$ cat config.mk
export PLATFORM = asap7
export DESIGN_NAME = cam_capture
export DESIGN_NICKNAME = d
export VERILOG_FILES = /design/src/rtl/cam_capture.sv
export SDC_FILE = /design/constraint.sdc
export NUM_CORES = 1
export LEC_CHECK = 0
export BUFFER_PORTS_ARGS = -buffer_cell BUFx2_ASAP7_75t_R
export CORE_MARGIN = 1.2
export CORE_UTILIZATION = 50
export CORNER = TC
export DETAILED_ROUTE_END_ITERATION = 16
export GPL_TIMING_DRIVEN = 0
export HOLD_SLACK_MARGIN = 2.0
export PLACE_DENSITY = 0.73
export REMOVE_ABC_BUFFERS = 1
export SYNTH_ARGS = -nofsm -noshare
export SYNTH_HDL_FRONTEND = slang
export SYNTH_SLANG_ARGS = --single-unit
$ cat constraint.sdc
# times in ps, capacitances in fF
create_clock -name clk -period 290 [get_ports clk]
set_clock_uncertainty 10 [all_clocks]
set_input_delay 29 -clock clk [delete_from_list [all_inputs] [get_ports clk]]
set_output_delay 29 -clock clk [all_outputs]
set_load 1 [all_outputs]
$ cat src/rtl/cam_capture.sv
// cam_capture: captures a DVP-style 8-bit camera stream (pclk/href/vsync/data)
// into the system clock domain and emits RGB565 pixels with their column/row.
// All camera inputs are oversampled on clk, which must run at least 4x pclk.
// Optional line/frame length checking is built only when the macro
// CAM_CAPTURE_LINECHK_EN is defined; otherwise line_err is tied low.
module cam_capture #(
    parameter int H_PIXELS = 640,
    parameter int V_LINES  = 480
) (
    input  logic        clk,
    input  logic        res,
    input  logic        pclk,
    input  logic        href,
    input  logic        vsync,
    input  logic [7:0]  data,
    output logic [15:0] pix_data,
    output logic        pix_valid,
    output logic [9:0]  pix_x,
    output logic [8:0]  pix_y,
    output logic        frame_start,
    output logic        frame_end,
    output logic        busy,
    output logic        line_err
);

    typedef enum logic [1:0] {
        S_SYNC  = 2'd0,
        S_FRAME = 2'd1,
        S_LINE  = 2'd2
    } state_t;

    // Synchronizer chains: [0],[1] are the 2-flop synchronizer, [2] is history.
    // href is only ever sampled at a pclk event, so it needs no history flop.
    logic [2:0]      pclk_sh_reg;
    logic [2:0]      vsync_sh_reg;
    logic [1:0]      href_sh_reg;
    logic [1:0][7:0] data_sh_reg;

    logic pclk_evt;
    logic vsync_rise;
    logic vsync_fall;
    logic href_s;
    logic [7:0] data_s;

    state_t      state_reg, state_next;
    logic [9:0]  x_reg, x_next;
    logic [8:0]  y_reg, y_next;
    logic        phase_reg, phase_next;
    logic [7:0]  hi_reg, hi_next;
    logic        started_reg, started_next;

    // Stage registers between the FSM and the output registers.
    logic        st_valid_reg, st_valid_next;
    logic [15:0] st_data_reg, st_data_next;
    logic [9:0]  st_x_reg, st_x_next;
    logic [8:0]  st_y_reg, st_y_next;
    logic        st_fs_reg, st_fs_next;
    logic        st_fe_reg, st_fe_next;

`ifdef CAM_CAPTURE_LINECHK_EN
    localparam logic [31:0] H_CHK = 32'(H_PIXELS);
    localparam logic [31:0] V_CHK = 32'(V_LINES);
    logic err_reg, err_next;
`endif

    assign pclk_evt   = pclk_sh_reg[1] & ~pclk_sh_reg[2];
    assign vsync_rise = vsync_sh_reg[1] & ~vsync_sh_reg[2];
    assign vsync_fall = ~vsync_sh_reg[1] & vsync_sh_reg[2];
    assign href_s     = href_sh_reg[1];
    assign data_s     = data_sh_reg[1];
    assign busy       = (state_reg != S_SYNC);

    // Bring the camera signals into the clk domain; data tracks pclk stage for stage.
    always_ff @(posedge clk) begin
        if (res) begin
            pclk_sh_reg  <= '0;
            vsync_sh_reg <= '0;
            href_sh_reg  <= '0;
            data_sh_reg  <= '0;
        end else begin
            pclk_sh_reg  <= {pclk_sh_reg[1:0], pclk};
            vsync_sh_reg <= {vsync_sh_reg[1:0], vsync};
            href_sh_reg  <= {href_sh_reg[0], href};
            data_sh_reg  <= {data_sh_reg[0], data};
        end
    end

    // FSM state, line/pixel counters and the pixel stage register.
    always_ff @(posedge clk) begin
        if (res) begin
            state_reg    <= S_SYNC;
            x_reg        <= '0;
            y_reg        <= '0;
            phase_reg    <= 1'b0;
            hi_reg       <= '0;
            started_reg  <= 1'b0;
            st_valid_reg <= 1'b0;
            st_data_reg  <= '0;
            st_x_reg     <= '0;
            st_y_reg     <= '0;
            st_fs_reg    <= 1'b0;
            st_fe_reg    <= 1'b0;
`ifdef CAM_CAPTURE_LINECHK_EN
            err_reg      <= 1'b0;
`endif
        end else begin
            state_reg    <= state_next;
            x_reg        <= x_next;
            y_reg        <= y_next;
            phase_reg    <= phase_next;
            hi_reg       <= hi_next;
            started_reg  <= started_next;
            st_valid_reg <= st_valid_next;
            st_data_reg  <= st_data_next;
            st_x_reg     <= st_x_next;
            st_y_reg     <= st_y_next;
            st_fs_reg    <= st_fs_next;
            st_fe_reg    <= st_fe_next;
`ifdef CAM_CAPTURE_LINECHK_EN
            err_reg      <= err_next;
`endif
        end
    end

    // Next-state, byte pairing and frame/line bookkeeping.
    always_comb begin
        state_next    = state_reg;
        x_next        = x_reg;
        y_next        = y_reg;
        phase_next    = phase_reg;
        hi_next       = hi_reg;
        started_next  = started_reg;
        st_valid_next = 1'b0;
        st_data_next  = st_data_reg;
        st_x_next     = st_x_reg;
        st_y_next     = st_y_reg;
        st_fs_next    = 1'b0;
        st_fe_next    = 1'b0;
`ifdef CAM_CAPTURE_LINECHK_EN
        err_next      = err_reg;
`endif
        case (state_reg)
            S_SYNC: begin
                if (vsync_fall) begin
                    state_next   = S_FRAME;
                    y_next       = '0;
                    st_fs_next   = 1'b1;
                    started_next = 1'b1;
`ifdef CAM_CAPTURE_LINECHK_EN
                    err_next     = 1'b0;
`endif
                end
            end
            S_FRAME: begin
                if (vsync_rise) begin
                    state_next = S_SYNC;
                    st_fe_next = started_reg;
`ifdef CAM_CAPTURE_LINECHK_EN
                    if ({23'd0, y_reg} != V_CHK) err_next = 1'b1;
`endif
                end else if (pclk_evt && href_s) begin
                    // The event that opens the line already carries the phase-0
                    // byte, so it is latched here and the phase moves on to 1.
                    state_next = S_LINE;
                    x_next     = '0;
                    hi_next    = data_s;
                    phase_next = 1'b1;
                end
            end
            S_LINE: begin
                if (vsync_rise) begin
                    // Aborted line: partial pixel dropped, row count left as is.
                    state_next = S_SYNC;
                    st_fe_next = started_reg;
                    phase_next = 1'b0;
`ifdef CAM_CAPTURE_LINECHK_EN
                    if ({23'd0, y_reg} != V_CHK) err_next = 1'b1;
`endif
                end else if (pclk_evt) begin
                    if (href_s) begin
                        if (!phase_reg) begin
                            hi_next    = data_s;
                            phase_next = 1'b1;
                        end else begin
                            st_valid_next = 1'b1;
                            st_data_next  = {hi_reg, data_s};
                            st_x_next     = x_reg;
                            st_y_next     = y_reg;
                            phase_next    = 1'b0;
                            if (x_reg != 10'h3FF) x_next = x_reg + 10'd1;
                        end
                    end else begin
                        // End of line; an unpaired trailing byte is simply dropped.
                        state_next = S_FRAME;
                        phase_next = 1'b0;
                        if (y_reg != 9'h1FF) y_next = y_reg + 9'd1;
`ifdef CAM_CAPTURE_LINECHK_EN
                        if ({22'd0, x_reg} != H_CHK) err_next = 1'b1;
`endif
                    end
                end
            end
            default: state_next = S_SYNC;
        endcase
    end

    // Output register stage.
    always_ff @(posedge clk) begin
        if (res) begin
            pix_data    <= '0;
            pix_valid   <= 1'b0;
            pix_x       <= '0;
            pix_y       <= '0;
            frame_start <= 1'b0;
            frame_end   <= 1'b0;
`ifdef CAM_CAPTURE_LINECHK_EN
            line_err    <= 1'b0;
`endif
        end else begin
            pix_data    <= st_data_reg;
            pix_valid   <= st_valid_reg;
            pix_x       <= st_x_reg;
            pix_y       <= st_y_reg;
            frame_start <= st_fs_reg;
            frame_end   <= st_fe_reg;
`ifdef CAM_CAPTURE_LINECHK_EN
            line_err    <= err_reg;
`endif
        end
    end

`ifndef CAM_CAPTURE_LINECHK_EN
    assign line_err = 1'b0;
`endif

endmodule

==> results of run 1 <==
==> report_power, final <==
part           switching (mW)  total [mW]  internal [mW]  leakage [nW]
Clock                   0.209       0.630          0.421          8.99
Sequential            0.00288       0.545          0.542          29.0
Combinational          0.0225      0.0437         0.0212          51.7
Total                   0.234        1.22          0.984          89.7
==> layout by cell type, fill, tap and decap left out, types with 5 or more instances in the layout <==
cell type  synthesis  layout
DFFHQNx1         131     127
BUFx2             32      98
INVx1             89      86
NOR2x1            56      56
NAND2x1           52      52
OA211x2           47      47
BUFx3              0      25
BUFx10             0      23
OR3x1             18      17
AND2x2            18      16
AND3x1            10      10
OR2x2              7       7
AOI21x1            6       7
OA21x2             7       7
AOI221x1           6       6
AO21x1             5       5
OR4x1              5       5
AND4x1             5       5
==> worst register-to-register path, delay by kind of cell, from the launching register on <==
family          cells  stage delay (ps)
compound gates      2               77
simple gates        3              136
flops               1               62
==> worst min-delay path by stage <==
stage	start	endpoint	slack, ps	depth (start not counted)
2_1_floorplan	res	data_s[0]	14	1
3_3_place_gp	pclk_sh_reg[0]	pclk_sh_reg[1]	39	1
3_5_place_dp	pclk_sh_reg[0]	pclk_sh_reg[1]	39	1
4_1_cts	pclk	pclk_sh_reg[0]	3	5
5_1_grt	data[3]	data_sh_reg[3]	2	5
6_report	data[3]	data_sh_reg[3]	8	5
==> cell families after synthesis <==
group / after synthesis / synth area share
AO/OA/AOI/OAI: 90 / 0.156
buffers and inverters: 123 / 0.0895
flip-flops: 131 / 0.524
other: 1 / 0.000600
AND/OR/NAND/NOR: 184 / 0.230
==> per-stage QoR <==
stage	power [mW]	setup TNS [ps]	worst slack (ps)	utilization	cell area [µm²]
6_report	1.22	-5.18	-1.54	0.637	90.7
2_1_floorplan	0.576	-6022	-178	-	70.2
4_1_cts	1.22	0	0.0910	0.626	89.1
5_1_grt	1.24	-106	-8.62	0.637	90.7
3_5_place_dp	0.592	-4941	-120	0.549	78.1
3_3_place_gp	0.588	-21780	-330	0.537	76.5
==> repair_timing <==
item | in CTS | in global routing
cloned | 2 | 1
hold endpoints to repair | 50 | 9
endpoints found under the setup margin | 64 | 42
setup buffers | 19 | 7
hold buffers | 36 | 9
pin swaps | 8 | 10
resized for setup | 13 | 4
==> per-layer routing <==
| metal | GRT usage | wire, µm | share of wire | vias up |
|---|---|---|---|---|
| M7 | 0 | 0 | 0 | - |
| M1 | - | - | - | 1973 |
| M5 | 0.0230 | 33 | 0.028 | 0 |
| M2 | 0.158 | 477 | 0.40 | 2505 |
| M6 | 0 | 0 | 0 | 0 |
| M3 | 0.135 | 577 | 0.49 | 218 |
| M4 | 0.0357 | 97 | 0.082 | 40 |
==> final cells by class <==
type	count	area share
Sequential cell	131	0.422
Clock buffer	30	0.0653
Tap cell	88	0.0283
Tie cell	1	0.000482
Multi-Input combinational cell	277	0.318
Clock inverter	2	0.00193
Inverter	89	0.0434
Timing Repair Buffer	129	0.121
==> results by group, run 1 <==
Status
  • Outcome: complete, but fails checks
  • Failing checks: negative setup slack

Cells and area
  • Final-stage net count: 659
  • Non-Filler Instances: 747
  • Reg area: 38.3 µm²
  • Synth-to-layout area growth: 24.5%
  • Area occupied by multi-input gates: 28.8 µm²
  • Antenna diodes: 0
  • Fill count: 691
  • Ratio of cells with drive above 1 in the final layout: 0.398

Power
  • Cell Pwr Density: 13,400 mW/mm²
  • Max IR drop VDD: 3720 µV
  • Leak: 89.7 nW

Worst setup path
  • Worst path bufs/invs: 0
  • RR Startpoint: y_reg[0]
  • Arrival time at the worst endpoint: 358 ps
  • Worst EP required: 357 ps
  • Setup crit start: y_reg[0]
  • Worst path max stage delay: 62 ps
  • Crit path cell chain: OR5x1, OR5x1, AO32x2, AND5x1, OA21x2
  • Largest delay contributor family on the critical path: simple AND/OR/NAND/NOR gates
  • CP Max Fanout: 7
  • Worst Setup EP: y_reg[3]
  • WS Path Type: reg2reg
  • Worst r2r path cells: 5
  • Setup crit end kind: flop
  • Critical Path Source Type: flop
  • Slowest CP cell: DFFHQNx2
  • RR Endpoint: y_reg[3]
  • Cell depth of the worst setup path: 5
  • R2R Setup Slk: -2 ps
  • Most numerous cell on the critical path: OR5x1

Logic synthesis
  • Mapped Cells: 529
  • Top cell type's share of synthesized area: 0.524
  • Avg Cell Area, Syn: 0.138 µm²
  • Count leader, synth: DFFHQNx1
  • Yosys synthesis warning count: 1
  • Commonest cells post-synth: DFFHQNx1 (131), INVx1 (89), NOR2x1 (56)
  • Synth Flop Type: DFFHQNx1
  • Mapped Area: 72.9 µm²
  • Synth area leaders: DFFHQNx1 (52%), OA211x2 (7.5%), NOR2x1 (6.7%)
  • Register area share after synthesis: 0.524
  • Flops & latches, synth: 131
  • Synth cell types: 30
  • Asr flop ratio synth: 0
  • Leading area contributor after synthesis: DFFHQNx1

CTS
  • CTS buffer count: 17
  • H-tree levels: 4
  • Worst-skew pair later-pin latency: 86 ps
  • Clock Path Buffers: 2
  • Clock transition at path regs: 15 ps
  • Clock tree root buffer cell: BUFx4
  • Num Clock Sinks: 131
  • CTS tree: done

GRT
  • GR Util All Layers: 0.0717
  • Maximum number of pins on one net before global-route repair: 42
  • Vias in the first global route: 4,405
  • First-pass GRT wire length: 1950 µm
  • Overflow after GRT: 0

Floorplanning
  • Std-Cell Rows: 44
  • # IOs: 53
  • Initial Utilization: 0.512
  • Full die area: 209 µm²
  • Die X: 14.5 µm
  • Die height: 14.5 µm
  • Core footprint: 142 µm²

Placement
  • Port-buffer cells: 51
  • DP HPWL: 711 µm
  • Gpl congestion: 0.516
  • DP Cell Count: 641

Timing
  • Tmin final: 292 ps
  • Hold_ws: 7.73 ps
  • Setup ws final: -1.54 ps
  • Fmax: 3430 MHz
  • Final hold violations: 0
  • Slew margin rel.: 0.686
  • RSZ-0062 raised after global routing: yes
  • Least-Margin Pin Slew: 101 ps
  • Period Utilization, post-route: 1.01
  • Final Slew Violations: 0
  • Final setup fails: 8

Routing
  • DRT Wirelength: 1190 µm
  • Via count: 4,736
  • DR iter-0 viols: 108
  • Via density: 6.34
  • DRC: 0
  • Initial DRT Pass Iterations: 4
  • Average wire per standard cell: 1.59 µm
  • Post-route ant nets: 0

Run
  • Max_cap viols: 0

Min path
  • Hold WC Path Type: in2reg
Power figures use the tool's default switching activity.
==> run 2: changes to the inputs <==
Settings changed: PLACE_DENSITY 0.73 to 0.71.
Clock period 290 ps to 270 ps, I/O delays scaled along.
==> results by group, run 2 (same netlist as run 1, synthesis figures left out) <==
Status
  • Outcome: complete, but fails checks
  • Failing checks: negative setup slack

GRT
  • GR Util All Layers: 0.0737 (+0.00197)
  • First-pass GRT wire length: 2010 µm (+3.0%)
  • Maximum number of pins on one net before global-route repair: 45 (+7.1%)
  • Vias in the first global route: 4,544 (+3.2%)
  • Overflow after GRT: 0 (unchanged)

Cells and area
  • Non-Filler Instances: 760 (+1.7%)
  • Synth-to-layout area growth: 25.9%
  • Most frequent cells in the layout: DFFHQNx1 (127), BUFx2 (94), INVx1 (85)
  • Antenna diodes: 0 (unchanged)
  • Final-stage net count: 672 (+2.0%)
  • Ratio of cells with drive above 1 in the final layout: 0.412 (+0.0146)
  • Most common cell after layout, fill and taps aside: DFFHQNx1
  • Fill count: 666 (-3.6%)

Min path
  • Hold WC Path Type: in2reg
  • Min-delay src: data[0]

Floorplanning
  • Core footprint: 142 µm² (unchanged)
  • Die X: 14.5 µm (unchanged)
  • Initial Utilization: 0.512 (unchanged)
  • Std-Cell Rows: 44 (unchanged)
  • # IOs: 53 (unchanged)
  • Full die area: 209 µm² (unchanged)
  • Die height: 14.5 µm (unchanged)

Routing
  • Via count: 4,870 (+2.8%)
  • Post-route M2 wirelength: 474 µm (-0.63%)
  • Average wire per standard cell: 1.60 µm (+1.0%)
  • DRT Wirelength: 1220 µm (+2.8%)
  • Initial DRT Pass Iterations: 4 (unchanged)
  • Via density: 6.41 (+1.1%)
  • M3 WL post-DR: 598 µm (+3.6%)
  • DR iter-0 viols: 86 (-20%)
  • DRC: 0 (unchanged)
  • Post-route ant nets: 0 (unchanged)
  • M4 WL: 94 µm (-3.1%)

Worst setup path
  • Arrival time at the worst endpoint: 349 ps (-10 ps)
  • Worst EP required: 328 ps (-28 ps)
  • WS Path Type: reg2reg
  • Setup crit end kind: flop
  • Setup crit start: y_reg[0]
  • CP Max Fanout: 7 (unchanged)
  • RR Startpoint: y_reg[0]
  • Critical Path Source Type: flop

Timing
  • Final Slew Violations: 0 (unchanged)
  • Least-Margin Pin Slew: 94.5 ps (-6.14 ps)
  • RSZ-0062 raised after global routing: yes
  • Final hold violations: 0 (unchanged)
  • Slew margin rel.: 0.705 (+0.0192)
  • Setup ws final: -20.4 ps (-18.8 ps)
  • Hold_ws: 5.19 ps (-2.54 ps)
  • Fmax: 3440 MHz (+0.41%)
  • Period Utilization, post-route: 1.08 (+0.0701)
  • Tmin final: 290 ps (-1.18 ps)
  • Final setup fails: 26 (+18)

Power
  • Max IR drop VDD: 3750 µV (+0.81%)
  • Cell Pwr Density: 13,600 mW/mm² (+0.90%)
  • Reg power frac: 0.470 (+0.023)
  • Clock network fraction of total power: 0.490 (-0.027)
  • Leak: 92.8 nW (+3.4%)
  • Switching share of total power: 0.215 (+0.0225)
  • Sw Pwr: 0.267 mW (+14%)
  • Int Power: 0.976 mW (-0.83%)
  • Logic pwr share: 0.040 (+0.004)

CTS
  • Clock Path Buffers: 2 (unchanged)
  • Clock transition at path regs: 15 ps (about the same)
  • CTS tree: done
  • Num Clock Sinks: 131 (unchanged)
  • Clock tree root buffer cell: BUFx4
  • Worst-skew pair later-pin latency: 83 ps (-3 ps)
  • H-tree levels: 4 (unchanged)
  • CTS buffer count: 17 (unchanged)

Run
  • Max_cap viols: 0 (unchanged)

Placement
  • DP Cell Count: 641 (unchanged)
  • Port-buffer cells: 51 (unchanged)
  • DP HPWL: 706 µm (-0.70%)
  • Gpl congestion: 0.518 (+0.25%)
run 2: cell count changes in the layout (fill, tap and decap cells not counted), moves of 3 or more:
cell / change
BUFx10: -3
BUFx3: +9
BUFx6f: +4
INVx3: +6
BUFx2: -4
run 2: worst paths after layout:
check | endpoint | slack, ps | depth (start not counted)
worst max-delay path | y_reg[1] | -20 | 5
worst max register to register | y_reg[1] | -20 | 5
worst min-delay path | data_sh_reg[0] | 5 | 5
worst min register to register | pclk_sh_reg[1] | 34 | 1
run 2: final cells by class:
cell class / instances / area, µm² / area share
Clock buffer: 23 / 4.65 / 0.0507
Multi-Input combinational cell: 277 / 28.9 / 0.315
Sequential cell: 131 / 38.3 / 0.417
Timing Repair Buffer: 142 / 12.5 / 0.137
Clock inverter: 9 / 0.758 / 0.00827
Tie cell: 1 / 0.0437 / 0.000477
Inverter: 89 / 3.97 / 0.0432
Tap cell: 88 / 2.57 / 0.0280
run 2: what timing repair did:
item | CTS | global route
endpoints found under the setup margin | 66 | 43
pin swaps | 14 | 11
setup buffers | 33 | 6
hold buffers | 43 | 2
gates resized for setup | 23 | 8
gates cloned | 3 | 2
hold endpoints to repair | 47 | 2
run 2: per-stage QoR:
stage / total power [mW] / cell area [µm²] / worst slack [ps] / TNS (ps) / utilization
final: 1.24 / 91.7 / -20.4 / -250 / 0.644
after global routing: 1.27 / 91.7 / -22.5 / -399 / 0.644
after CTS: 1.25 / 90.6 / -16.1 / -168 / 0.636
after detailed placement: 0.636 / 78.3 / -132 / -5529 / 0.550
after global placement: 0.631 / 76.5 / -349 / -23330 / 0.537
after floorplan: 0.618 / 70.2 / -198 / -7282 / -
run 2: power groups by stage:
stage	registers [mW]	clock network, mW	logic (mW)
floorplan	0.602	0	0.0161
global placement	0.603	0	0.0286
detailed placement	0.603	0	0.0330
CTS	0.584	0.614	0.0486
global route	0.584	0.632	0.0519
finish	0.584	0.609	0.0496
run 2: layer usage:
layer,GRT usage,share of wire
M3,0.145,0.49
M4,0.0271,0.077
M2,0.155,0.39
M6,0,0
M5,0.0345,0.039
M7,0,0.0025
run 2: worst max-delay path: stages, from the launching register on:
cell and delay, ps:
DFFHQNx2 61, OR5x1 50, OR5x1 51, AO32x2 53, AOI21x1 19, OA31x2 31
==> run 3: changes to the inputs <==
Settings changed: REMOVE_ABC_BUFFERS 1 to default.
==> results by group, run 3 (same netlist as run 1, synthesis figures left out) <==
Logic synthesis
  • Net Count, Synth: 542

Cells and area
  • Non-Filler Instances: 780 (+2.6%)
  • Ratio of cells with drive above 1 in the final layout: 0.442 (+0.0300)
  • Final-stage net count: 692 (+3.0%)
  • Antenna diodes: 0 (unchanged)
  • Most common cell after layout, fill and taps aside: DFFHQNx1
  • Most frequent cells in the layout: DFFHQNx1 (130), BUFx2 (118), INVx1 (86)
  • Synth-to-layout area growth: 29.8%

Routing
  • Via count: 4,972 (+2.1%)
  • Via density: 6.37 (-0.52%)
  • Average wire per standard cell: 1.71 µm (+6.9%)
  • Initial DRT Pass Iterations: 4 (unchanged)
  • DRC: 0 (unchanged)
  • Post-route ant nets: 0 (unchanged)
  • DR iter-0 viols: 125 (+45%)
  • DRT Wirelength: 1340 µm (+9.7%)

Placement
  • Gpl congestion: 0.528 (+1.9%)
  • Port-buffer cells: 51 (unchanged)
  • DP Cell Count: 668 (+4.2%)
  • DP HPWL: 870 µm (+23%)

Worst setup path
  • Worst EP required: 336 ps (+8 ps)
  • CP Max Fanout: 3 (-4)
  • Worst path max stage delay: 57 ps (-3 ps)
  • Setup crit end kind: flop
  • R2R Setup Slk: -28 ps (-8 ps)
  • Slowest CP cell: DFFHQNx1
  • RR Startpoint: y_reg[2]
  • Most numerous cell on the critical path: OR5x1
  • Worst path bufs/invs: 1 (+1)
  • Worst r2r path cells: 6 (+1)
  • Critical Path Source Type: flop
  • Arrival time at the worst endpoint: 364 ps (+16 ps)
  • RR Endpoint: y_reg[8]
  • Crit path cell chain: OR5x1, OR5x1, AO32x1, BUFx3, AND5x1, OA21x2
  • Largest delay contributor family on the critical path: simple AND/OR/NAND/NOR gates
  • WS Path Type: reg2reg

Min path
  • Hold path depth: 5 (unchanged)
  • Worst hold path endpoint: data_sh_reg[2]
  • Hold WC Path Type: in2reg
  • Min-delay src: data[2]

GRT
  • Overflow after GRT: 0 (unchanged)
  • First-pass GRT wire length: 2110 µm (+4.9%)
  • GR Util All Layers: 0.0793 (+0.00567)
  • Maximum number of pins on one net before global-route repair: 17 (-62%)
  • Vias in the first global route: 4,578 (+0.75%)

Power
  • Clock network fraction of total power: 0.515 (+0.025)
  • Overall Power: 1.31 mW (+5.4%)
  • Leak: 97.7 nW (+5.4%)
  • Logic pwr share: 0.038 (-0.002)
  • Cell Pwr Density: 13,800 mW/mm² (+2.2%)
  • Reg power frac: 0.447 (-0.023)
  • Switching share of total power: 0.192 (-0.0222)
  • Sw Pwr: 0.252 mW (-5.6%)
  • Int Power: 1.06 mW (+8.4%)
  • Max IR drop VDD: 4680 µV (+25%)

Floorplanning
  • Core footprint: 142 µm² (unchanged)
  • Std-Cell Rows: 44 (unchanged)
  • Die X: 14.5 µm (unchanged)
  • Full die area: 209 µm² (unchanged)
  • Die height: 14.5 µm (unchanged)
  • Initial Utilization: 0.512 (unchanged)
  • # IOs: 53 (unchanged)

Timing
  • Final Slew Violations: 0 (unchanged)
  • Tmin final: 298 ps (+7.65 ps)
  • Least-Margin Pin Slew: 66.8 ps (-27.7 ps)
  • Final setup fails: 32 (+23%)
  • Final hold violations: 0 (unchanged)
  • RSZ-0062 raised after global routing: yes
  • Setup ws final: -28.0 ps (-7.65 ps)
  • Period Utilization, post-route: 1.10 (+0.0283)
  • Hold_ws: 8.10 ps (+2.91 ps)
  • Fmax: 3360 MHz (-2.6%)
  • Slew margin rel.: 0.791 (+0.0866)
  • Setup tns final: -334 ps (-84.7 ps)

Run
  • Max_cap viols: 0 (unchanged)

CTS
  • CTS tree: done
  • Clock transition at path regs: 14 ps (about the same)
  • Num Clock Sinks: 131 (unchanged)
  • H-tree levels: 4 (unchanged)
  • Clock tree root buffer cell: BUFx4
  • Worst-skew pair later-pin latency: 82 ps (about the same)
  • CTS buffer count: 17 (unchanged)
  • Clock Path Buffers: 2 (unchanged)

Status
  • Outcome: complete, but fails checks
  • Failing checks: negative setup slack
-- run 3: changes by cell type in the layout (fill, tap and decap cells not counted), moves of 5 or more --
cell     change
NAND2x1     -14
NAND2x2     +14
BUFx12f      +5
INVx3        -6
BUFx2       +24
-- run 3: area by class of cell --
class                           instances  area (µm²)
Fill cell                             651        47.8
Multi-Input combinational cell        276        29.7
Tie cell                                1      0.0437
Buffer                                 33        3.34
Timing Repair Buffer                  130        10.6
Clock buffer                           30        5.92
Tap cell                               88        2.57
Inverter                               89        3.97
Sequential cell                       131        38.2
Clock inverter                          2       0.175
-- run 3: tightest hold or removal path, delay by kind of cell --
kind	cells	cell delay [ps]
buffers and inverters	4	68
and+or+nand+nor	1	18
-- run 3: what timing repair did --
item | CTS | global route
gates resized for setup | 12 | 37
hold endpoints to repair | 14 | 7
hold buffers | 38 | 7
setup buffers | 17 | 12
endpoints found under the setup margin | 57 | 58
pin swaps | 13 | 42
gates cloned | 4 | 3
-- run 3: worst max path at each step --
stage	startpoint	end	cells after the start
2_1_floorplan	y_reg[0]	y_reg[1]	7
3_3_place_gp	y_reg[1]	y_reg[1]	6
3_5_place_dp	y_reg[1]	y_reg[1]	6
4_1_cts	y_reg[2]	y_reg[1]	6
5_1_grt	y_reg[2]	y_reg[8]	6
6_report	y_reg[2]	y_reg[8]	6
-- run 3: power groups by stage --
| stage | logic [mW] | registers [mW] | clock network (mW) |
|---|---|---|---|
| global placement | 0.0347 | 0.602 | 0 |
| floorplan | 0.0268 | 0.602 | 0 |
| finish | 0.0495 | 0.585 | 0.675 |
| global route | 0.0516 | 0.584 | 0.702 |
| CTS | 0.0450 | 0.585 | 0.682 |
| detailed placement | 0.0350 | 0.602 | 0 |
-- run 3: layer usage --
layer,wire (µm),share of wire,global-route usage,vias to the layer above
M7,0,0,0,-
M6,0,0,0,0
M5,37,0.028,0.0255,0
M4,110,0.082,0.0286,48
M3,677,0.51,0.162,262
M2,512,0.38,0.170,2630
M1,-,-,-,2032
-- run 3: per-stage QoR --
stage | utilization | area, µm² | worst slack [ps]
finish | 0.664 | 94.6 | -28.0
global route | 0.664 | 94.6 | -32.1
CTS | 0.636 | 90.6 | -47.1
detailed placement | 0.558 | 79.4 | -62.3
global placement | 0.558 | 79.4 | -58.7
floorplan | - | 73.2 | -39.7
